--- src/rtl/tnn_popcount_accum.sv ---
// Accumulates signed (pos - neg) popcount differences over CHUNKS beats and emits a ternary activation.
// Optional macro TNN_ACCUM_SAT_EN: clamp each accumulation instead of wrapping.
module tnn_popcount_accum #(
  parameter int PC_W   = 5,
  parameter int CHUNKS = 4,
  parameter int ACC_W  = 8
) (
  input  logic                    clk,
  input  logic                    rst,
  input  logic                    in_valid,
  output logic                    in_ready,
  input  logic [PC_W-1:0]         pc_pos,
  input  logic [PC_W-1:0]         pc_neg,
  input  logic signed [ACC_W-1:0] thr_hi,
  input  logic signed [ACC_W-1:0] thr_lo,
  output logic                    out_valid,
  input  logic                    out_ready,
  output logic [1:0]              out_act,
  output logic signed [ACC_W-1:0] out_sum
);

  localparam int CNT_W = 8;
  localparam logic [CNT_W-1:0] LAST_CNT = CNT_W'(CHUNKS - 1);
  localparam logic signed [ACC_W-1:0] ACC_MAX = {1'b0, {(ACC_W-1){1'b1}}};
  localparam logic signed [ACC_W-1:0] ACC_MIN = {1'b1, {(ACC_W-1){1'b0}}};

  typedef enum logic [0:0] {
    ST_ACC  = 1'b0,
    ST_DONE = 1'b1
  } state_t;

  state_t                  state_q, state_d;
  logic signed [ACC_W-1:0] acc_q, acc_d;
  logic [CNT_W-1:0]        cnt_q, cnt_d;
  logic signed [ACC_W-1:0] sum_q, sum_d;
  logic [1:0]              act_q, act_d;
  logic                    valid_q, valid_d;

  logic                    accept_s;
  logic                    last_s;
  logic signed [PC_W:0]    diff_s;
  logic signed [ACC_W-1:0] delta_s;
  logic signed [ACC_W-1:0] acc_next_s;

  function automatic logic signed [ACC_W-1:0] acc_add(
    input logic signed [ACC_W-1:0] a,
    input logic signed [ACC_W-1:0] b
  );
`ifdef TNN_ACCUM_SAT_EN
    logic [ACC_W:0] wide;
    wide = {a[ACC_W-1], a} + {b[ACC_W-1], b};
    if (wide[ACC_W] != wide[ACC_W-1]) begin
      acc_add = wide[ACC_W] ? ACC_MIN : ACC_MAX;
    end else begin
      acc_add = $signed(wide[ACC_W-1:0]);
    end
`else
    acc_add = a + b;
`endif
  endfunction

  assign in_ready = (state_q == ST_ACC) | ((state_q == ST_DONE) & out_ready);
  assign accept_s = in_valid & in_ready;
  assign last_s   = (cnt_q == LAST_CNT);

  // Zero-extended operands keep the difference exact before sign extension to ACC_W.
  assign diff_s     = $signed({1'b0, pc_pos}) - $signed({1'b0, pc_neg});
  assign delta_s    = ACC_W'(diff_s);
  assign acc_next_s = acc_add(acc_q, delta_s);

  // Next-state, accumulator, counter and result computation.
  always_comb begin
    state_d = state_q;
    acc_d   = acc_q;
    cnt_d   = cnt_q;
    sum_d   = sum_q;
    act_d   = act_q;
    if (accept_s) begin
      if (last_s) begin
        sum_d   = acc_next_s;
        if (acc_next_s > $signed(thr_hi)) begin
          act_d = 2'b01;
        end else if (acc_next_s < $signed(thr_lo)) begin
          act_d = 2'b11;
        end else begin
          act_d = 2'b00;
        end
        acc_d   = '0;
        cnt_d   = '0;
        state_d = ST_DONE;
      end else begin
        acc_d   = acc_next_s;
        cnt_d   = cnt_q + CNT_W'(1);
        state_d = ST_ACC;
      end
    end else if ((state_q == ST_DONE) && out_ready) begin
      state_d = ST_ACC;
    end else begin
      state_d = state_q;
    end
    valid_d = (state_d == ST_DONE);
  end

  // State and datapath registers with synchronous reset.
  always_ff @(posedge clk) begin
    if (rst) begin
      state_q <= ST_ACC;
      acc_q   <= '0;
      cnt_q   <= '0;
      sum_q   <= '0;
      act_q   <= 2'b00;
      valid_q <= 1'b0;
    end else begin
      state_q <= state_d;
      acc_q   <= acc_d;
      cnt_q   <= cnt_d;
      sum_q   <= sum_d;
      act_q   <= act_d;
      valid_q <= valid_d;
    end
  end

  assign out_valid = valid_q;
  assign out_act   = act_q;
  assign out_sum   = sum_q;

endmodule
--- config.mk ---
export PLATFORM = ihp-sg13g2
export DESIGN_NAME = tnn_popcount_accum
export DESIGN_NICKNAME = d
export VERILOG_FILES = /design/src/rtl/tnn_popcount_accum.sv
export SDC_FILE = /design/constraint.sdc
export NUM_CORES = 1
export LEC_CHECK = 0
export BUFFER_PORTS_ARGS = -buffer_cell sg13g2_buf_2
export CAP_MARGIN = 0
export CORE_MARGIN = 17
export CORE_UTILIZATION = 45
export CTS_CLUSTER_DIAMETER = 60
export DETAILED_ROUTE_END_ITERATION = 10
export MAX_ROUTING_LAYER = Metal4
export PLACE_DENSITY_LB_ADDON = 0.15
export SYNTH_ARGS = -nofsm -noshare
export SYNTH_HDL_FRONTEND = slang
export SYNTH_SLANG_ARGS = --single-unit
--- constraint.sdc ---
create_clock -name clk -period 3.1 [get_ports clk]
set_input_delay 0.31 -clock clk [delete_from_list [all_inputs] [get_ports clk]]
set_output_delay 0.31 -clock clk [all_outputs]
set_load 0.01 [all_outputs]
# ---- Word level (Yosys, flattened, before mapping)
# Cells that the tools add are included.
dict set report op_classes {
  n_addsub 3
  magnitude_cmp 2
  n_eq_ne 1
  mux 7
  bitwise_logic 4
  reduce_logical 3
}
# operator count
set ops {}
lappend ops {{8-bit 2-to-1 mux} 2}
lappend ops {{8-bit by 1-bit adder with 8-bit output (second input constant)} 1}
lappend ops {{8-bit by 6-bit adder with 8-bit output} 1}
lappend ops {{8-bit by 2-bit equality test with 1-bit output (second input constant)} 1}
lappend ops {{8-bit > comparator} 1}
lappend ops {{8-bit < comparator} 1}
lappend ops {{5-bit by 5-bit subtractor with 6-bit output} 1}
lappend ops {{2-bit 2-to-1 mux} 2}
lappend ops {{1-bit 2-to-1 mux} 3}
lappend ops {{1-bit AND} 2}
lappend ops {{2-bit AND reduction} 1}
lappend ops {{2-bit nonzero test} 1}
lappend ops {{1-bit logical AND} 1}
lappend ops {{1-bit inverter} 1}
lappend ops {{1-bit bitwise OR} 1}
dict set report totals {
  regBits 27
  inputBits 30
  out_inout_bits 12
  wordCells 25
}

# ---- Depth between registers and ports, before layout
# Gate-level depths: netlist (run 1).
dict set report logic_depth {
  depth_word 5
  depth_mapped 15
  ltp_nobuf 13
}

# ---- Least setup slack after synthesis (run 1)
# No wires, ideal clock.
dict set report synth_path {
  kind {input-to-reg}
  from {input pc_pos[0]}
  to {register act_q[1], in the netlist out_act[1]}
  setup_ns 0.126
  t_arrival_ns 2.228
  required_ns 2.974
  path_slack_ns 0.746
  path_stages 15
  n_path_buf 2
  cell_sequence {buf_16 > nor2b_2 > a221oi_1 > or4_2 > and3_1 > a221oi_1 > buf_4 > nand2_2 > mux2_1 > nor4_2 > xnor2_1 > or4_2 > nand4_1 > nand4_1 > a21oi_1}
}
dict set report synth_via {
  elab_chain_len 5
  elab_cells_between_ends 6
  cone_classes {add/sub: 2; order compare: 2; mux: 2}
}
# element line_no
set synth_lines {}
lappend synth_lines {{from (decl)} 12} ;# input logic [PC_W-1:0] pc_pos,
lappend synth_lines {{5-bit by 5-bit subtractor with 6-bit output *} 67} ;# assign diff_s = $signed({1'b0, pc_pos}) - $signed({1'b0, pc_neg});
lappend synth_lines {{8-bit by 6-bit adder with 8-bit output *} 58} ;# acc_add = a + b;
lappend synth_lines {{8-bit < comparator} 83} ;# end else if (acc_next_s < $signed(thr_lo)) begin
lappend synth_lines {{2-bit 2-to-1 mux} 83}
lappend synth_lines {{2-bit 2-to-1 mux *} 81} ;# if (acc_next_s > $signed(thr_hi)) begin
lappend synth_lines {{to (signal assigned)} 118} ;# act_q <= act_d;
lappend synth_lines {{to (decl)} 36} ;# logic [1:0] act_q, act_d;
# Mark *: on every way between the ends. The rest lies on a longest branch, timed or not.
# A chain may end at the register's enable or synchronous reset.

# ---- Final worst setup path (run 1)
dict set report layout_path {
  from {input pc_neg[1]}
  to {register act_q[1], in the netlist out_act[1]}
}
dict set report layout_via {
  elab_chain_len 5
  elab_cells_between_ends 6
  cone_classes {add/sub: 2; order compare: 2; mux: 2}
}
# element line_no
set layout_lines {}
lappend layout_lines {{from (decl)} 13} ;# input logic [PC_W-1:0] pc_neg,
lappend layout_lines {{5-bit by 5-bit subtractor with 6-bit output *} 67}
lappend layout_lines {{8-bit by 6-bit adder with 8-bit output *} 58}
lappend layout_lines {{8-bit < comparator} 83}
lappend layout_lines {{2-bit 2-to-1 mux} 83}
lappend layout_lines {{2-bit 2-to-1 mux *} 81}
# Marked as above.

==> results.md, run 1 <==
* Max Transition Viols Final at 0
* Synth unique cells at 38
* Clk_skew at about 5 ps
* Post-Layout Cell Count at around 400
* FILL cells at roughly 560
* Setup crit end kind: flop
* Cell Area, Synth at ~4200 µm²
* Global placer's final weighted congestion at between 0.5 and 0.6
* Total congestion overflow at 0
* Antenna Cells at 0
* Via count at 2276
* Critical Path AT at 2680 ps
* Register bit count reported by yosys at 27
* Clock share of power at 14.6%
* Worst path max stage delay at 280 ps
* First-pass GRT wire length at between 10000 and 15000 µm
* Most frequent CP cell: a21oi_1
* Initial Util at 46.4%
* Max Cap Viol at 0
* H-tree levels at 2
* Ports at 42
* Sequential share of power at 54.7%
* Root buffer cell: buf_4
* Pins over their fanout limit at 0
* Net Sw Frac at a little over a quarter
* Initial antenna violation count at 0
* Die span in x at 131 µm
* Hold_sp: rst
* Worst-path clk slew at around 50 ps
* Metal3 routed WL at 3150 µm
* CP Launch Point: pc_neg[1]
* DIE AREA at between 15000 and 20000 µm²
* R2r startpoint: acc_q[0]
* Pre-Repair DR Iteration Count at 4
* Cell family with most CP delay: compound AO/OA/AOI/OAI gates
* Vias per cell at approximately 5.8
* ANT nets after route at 0
* Avg WL per Cell at slightly below 20 µm
* Required time of the critical path at between 3000 and 4000 ps
* Nets at 421
* WL Metal4 at about 140 µm
* DR iter-0 viols at between 100 and 150
* Drt drc at 0
* HP Class: in -> reg
* Row count at 25
* Slowest cell on the critical path: a221oi_1
* Die span in y at 131 µm
* Routed WL at between 7000 and 8000 µm
* Tmin final at approximately 2600 ps
* Post-CTS Hold Fix Bufs at 0
* CP Launch Type: input port
* CTS Buffer Depth at 2
* Crit Path Category: in -> reg
* Sequential cell area at approximately 1300 µm²
* Yosys warns at 1
* Seq/Total Area, Yosys at between 30% and 40%
* Core ar. at between 9000 and 10000 µm²
* Post-DP HPWL at approximately 6300 µm
* Post-CTS Setup Bufs at 0
* CP bufs+invs at 2
* Hold Vio Cnt, Final at 0
* Number of CTS-inserted buffers at 5
* Crit path cell chain: buf_2 > xnor2_1 > a21oi_1 > a21oi_1 > nand3_1 > a221oi_1 > buf_1 > a21oi_1 > nor2_1 > mux2_1 > mux2_1 > or4_2 > nand4_1 > nand4_1 > a21oi_1
* Logic pwr share at around 31%
* Metal2 Wirelength at between 4000 and 5000 µm
* CTS tree: built
* Pin count of the biggest net entering global routing at 9
* PostCTS Resize Cnt at 0
* Pwr dens at 191 nW/µm²
* Sw power at between 0.0002 and 0.00025 W
* RSZ-0062 raised after global routing: false
* Fmax at 383 MHz
* Synth-to-Final Area Change at 14.0%
* Fin Setup TNS at 0 ps
* Worst slew pin tran at approximately 400 ps
* Internal Power at approximately 0.00068 W
* Vias in the first global route at 2201
* Crit share post-route at a little over four fifths
* Final setup fails at 0
* Multi-input logic area at approximately 2700 µm²
* Outcome: completed
* Slew HR at 83.7%
* Input/output buffers at 41
* Cells after DPL at around 380
* CTS Sinks at 27
* Skew-Pair Late Insertion Delay at between 150 and 200 ps
* Flop2flop setup slack at 560 ps
* Tap Cells at 0
* Static leakage at between 200 and 300 nW
* All-Layer GR Usage at roughly 8.5%
* Layout cell share with drive strength beyond 1 at around 15%
* Avg Cell Area, Syn at 13.4 µm²
* Cells after synthesis at roughly 320
* Max FO, Critical Path at 7
* Max VDD drop at roughly 0.85 mV
[final cells by class]
type                    count  area share [%]
flip-flops and latches     27            27.4
tie cells                  27            4.06
inverters                  20            2.26
repair buffers             54            9.66
clock buffers               5            1.50
multi-input cells         256            55.0
clock inverters             1           0.113
[power by group through the flow]
| stage | clock network [W] | logic [W] | registers (W) |
|---|---|---|---|
| floorplan | 0 | 0.000221 | 0.000507 |
| global placement | 0 | 0.000275 | 0.000511 |
| detailed placement | 0 | 0.000280 | 0.000511 |
| CTS | 0.000140 | 0.000282 | 0.000504 |
| global route | 0.000151 | 0.000317 | 0.000506 |
| finish | 0.000135 | 0.000283 | 0.000504 |
[synth_stat cells, drive strengths merged]
library cell  instances  area (µm²)
nand4                 2        21.8
inv                  20         109
and2                  7        63.5
a21oi                26         241
dfrbpq               27        1320
o21ai                22         200
mux2                 10         183
xnor2                14         203
nor4                  4        54.4
nand3                12         109
or2                   7        65.3
and3                  4        50.8
nor2                 36         261
nor3                 16         145
xor2                  8         116
nand2b                8        72.6
buf                  13         140
a22oi                10         108
tiehi                 1        7.26
nor2b                12         112
or4                   6        92.5
and4                  3        45.4
or3                   6        81.6
nand2                26         196
a221oi                8         116
nand3b                2        25.4
a21o                  7        88.9
[kinds of logic after synthesis]
family / count (synthesis) / share of synthesized area (%)
simple gates: 151 / 33.0
compound gates: 73 / 17.8
buf+inv: 33 / 5.87
flops: 27 / 31.3
xor+xnor: 22 / 7.54
mux: 10 / 4.33
other cells: 1 / 0.171
[final timing paths]
kind,end,cells past startpoint
worst min-delay path,cnt_q[2],2
worst min register to register,out_sum[2],2
worst max-delay path,out_act[1],15
worst max register to register,out_act[1],15
[registers in the layout, summed over array words and instances, names as in the netlist]
signal and count:
cnt_q 8, out_sum 8, out_valid 1, acc_q 8, out_act 2
[metal layers]
metal	vias to the layer above	GRT usage (%)	share of wire (%)
Metal1	1247	-	-
Metal2	988	16.2	57
Metal4	0	0	1.8
Metal3	41	9.01	41
Metal5	-	-	0
[worst register-to-register path: cells and delay by family, from the launching register on]
kind | cells | stage delay [ps]
AOI/OAI and AO/OA | 5 | 710
buffers and inverters | 2 | 360
DFF | 1 | 200
muxes | 2 | 390
and+or+nand+nor | 6 | 760
[cells in the final DEF, fill, tap and decap left out, drive strengths merged]
cell type	Yosys	final
a21o	7	7
a21oi	26	26
a221oi	8	8
a22oi	10	10
and2	7	7
and3	4	4
and4	3	3
buf	13	59
dfrbpq	27	27
inv	20	21
mux2	10	10
nand2	26	26
nand2b	8	8
nand3	12	12
nand3b	2	2
nand4	2	2
nor2	36	36
nor2b	12	12
nor3	16	16
nor4	4	4
o21ai	22	22
or2	7	7
or3	6	6
or4	6	6
tiehi	1	27
xnor2	14	14
xor2	8	8
[metrics by stage]
step	util [%]	instance area [µm²]	power (W)	hold slack, ps	setup slack (ps)
after floorplan	-	4420	0.000729	295	746
after global placement	52.1	4750	0.000786	284	432
after detailed placement	52.1	4750	0.000792	290	299
after CTS	52.9	4830	0.000926	291	502
after global routing	52.9	4830	0.000974	288	174
final	52.9	4830	0.000922	294	491
Note: power is estimated with default switching activity, not from simulation.
==> run 2: changes to the inputs <==
==> constraint.sdc (replaced) <==
create_clock -name clk -period 2.3 [get_ports clk]
set_input_delay 0.23 -clock clk [delete_from_list [all_inputs] [get_ports clk]]
set_output_delay 0.23 -clock clk [all_outputs]
set_load 0.01 [all_outputs]
==> run 2 against run 1 <==
Net effect:
- worst hold slack worse by 92 ps
- utilization up 5.5 points
- non-clock buffer count up 51
- power up 42%
- flip-flop and latch count unchanged
- sequential share of layout area down 2.6 points
- design area up 10%
- critical path depth up 2
- clock skew down 2.3 ps
- count of clock-buffer cells in the layout unchanged
- clock power up 33%
- largest cell class unchanged
==> results.md, run 2 (synthesis results as in run 1) <==
* Setup crit end kind: flop
* CTS Buffer Depth at 2 (unchanged)
* Static leakage at 261 nW (-7.1%)
* Max Cap Viol at 0 (unchanged)
* Pins over their fanout limit at 0 (unchanged)
* Routed WL at 7870 µm (+2.4%)
* Tmin final at about 2200 ps
* Total congestion overflow at 0 (unchanged)
* Antenna Cells at 0 (unchanged)
* Critical Path End: out_act[0]
* Flop2flop setup slack at 90 ps (-470 ps)
* Crit Reg-Reg Endpoint: out_act[0]
* Pre-Repair DR Iteration Count at 4 (unchanged)
* Nets at 472 (+12%)
* Post-DP HPWL at 6300 µm (-0.18%)
* Max Transition Viols Final at 0 (unchanged)
* Critical Path AT at 2290 ps (-390 ps)
* Skew-Pair Late Insertion Delay at 190 ps (about the same)
* Place WS at -145 ps (-444 ps)
* Crit share post-route at 97.3%
* Slew HR at 86.3% (+2.6 points)
* CP Launch Point: pc_neg[0]
* Fin Setup TNS at 0 ps (unchanged)
* Input/output buffers at 41 (unchanged)
* Crit Path Category: in -> reg
* Worst slew pin tran at 345 ps (-64.5 ps)
* Max VDD drop at 2.36 mV (+180%)
* ANT nets after route at 0 (unchanged)
* Hold Vio Cnt, Final at 0 (unchanged)
* Avg WL per Cell at 17.8 µm (-9.4%)
* Vias per cell at 5.49 (-6.0%)
* Final setup fails at 0 (unchanged)
* Commonest non-fill, non-tap cell in the layout: buf_1
* Synth-to-Final Area Change at 25.9%
* Final WS setup at 62.3 ps (-429 ps)
* HP Class: in -> reg
* DR iter-0 viols at 131 (+20%)
* Vias in the first global route at 2463 (+12%)
* Cells after DPL at 429 (+12%)
* Worst Hold Depth at 2 (unchanged)
* Outcome: completed
* Required time of the critical path at 2360 ps (-810 ps)
* Pwr dens at 245 nW/µm² (+28%)
* Post-CTS Hold Fix Bufs at 0 (unchanged)
* Tap Cells at 0 (unchanged)
* RSZ-0062 raised after global routing: true
* Die span in x at 131 µm (unchanged)
* CP Launch Type: input port
* Number of CTS-inserted buffers at 5 (unchanged)
* Ports at 42 (unchanged)
* First-pass GRT wire length at 12900 µm (+4.7%)
* Root buffer cell: buf_4
* Post-route design area at 5330 µm² (+10%)
* Pin count of the biggest net entering global routing at 9 (unchanged)
* Placed inst area at 5090 µm² (+7.2%)
* All-Layer GR Usage at 8.75% (+0.29 points)
* Max FO, Critical Path at 7 (unchanged)
* Global placer's final weighted congestion at 0.583 (+1.1%)
* Reg2reg path depth at 15 (unchanged)
* Post-Layout Cell Count at 441 (+13%)
* Initial Util at 46.4% (unchanged)
* Layout cell share with drive strength beyond 1 at 16.6% (+1.2 points)
* CTS Sinks at 27 (unchanged)
* H-tree levels at 2 (unchanged)
* Drt drc at 0 (unchanged)
* Fmax at ~450 MHz
* CTS tree: built
* Die span in y at 131 µm (unchanged)
* DIE AREA at 17200 µm² (unchanged)
* Clk_skew at 2.58 ps (-2.33 ps)
* Leading cell types in the layout, fill and taps excluded: buf_1, buf_2, nor2_1, tiehi, dfrbpq_1
* Via count at 2419 (+6.3%)
* Worst-path clk slew at 50 ps (about the same)
* Initial antenna violation count at 0 (unchanged)
* Hold slack final at 202 ps (-92.1 ps)
* Row count at 25 (unchanged)
* R2r startpoint: acc_q[1]
* Core ar. at 9120 µm² (unchanged)
[run 2: critical path: stages]
cell,delay [ps]
buf_2,70
nor2b_2,100
a221oi_1,70
buf_2,110
or4_2,210
and2_1,100
a221oi_1,140
buf_2,150
or2_2,110
o21ai_1,70
nor4_2,230
buf_1,130
mux2_2,180
and2_1,70
a22oi_1,100
nand3_1,100
a221oi_1,140
[run 2: what timing repair did]
| action | in CTS | in global routing |
|---|---|---|
| endpoints found under the setup margin | 0 | 2 |
| resized for setup | 0 | 14 |
| setup buffers | 0 | 6 |
[run 2: power breakdown]
part | switching, W | total (W) | internal (W)
Combinational | 0.000226 | 0.000447 | 0.000220
Sequential | 0.0000176 | 0.000682 | 0.000665
Clock | 0.0000968 | 0.000179 | 0.0000817
[run 2: through the flow]
stage	util, %	total power, W
after detailed placement	55.8	0.00112
final	58.4	0.00131
after global routing	58.4	0.00139
after CTS	56.7	0.00130
after global placement	55.8	0.00111
after floorplan	-	0.000982
[run 2: worst min path at each step]
stage,start,endpoint,slack [ps]
after floorplan,out_sum[2],out_sum[2],300
after global placement,out_sum[2],out_sum[2],290
after detailed placement,out_sum[2],out_sum[2],280
after CTS,rst,cnt_q[7],200
after global routing,rst,cnt_q[6],200
final,rst,cnt_q[6],200
[run 2: final cells by class]
cell class / count / area [µm²]
clock inverter: 1 / 5.44
timing repair buffer: 105 / 951
tie: 27 / 196
sequential: 27 / 1320
clock buffer: 5 / 72.6
inverter: 20 / 109
multi-input combinational: 256 / 2670
fill: 517 / 3790
[run 2: per-layer routing]
metal   up-vias  wire, µm  track usage [%]
Metal2     1045      4530             16.2
Metal4        0        88                0
Metal3       24      3250             9.71
Metal5        -         0                -
Metal1     1350         -                -
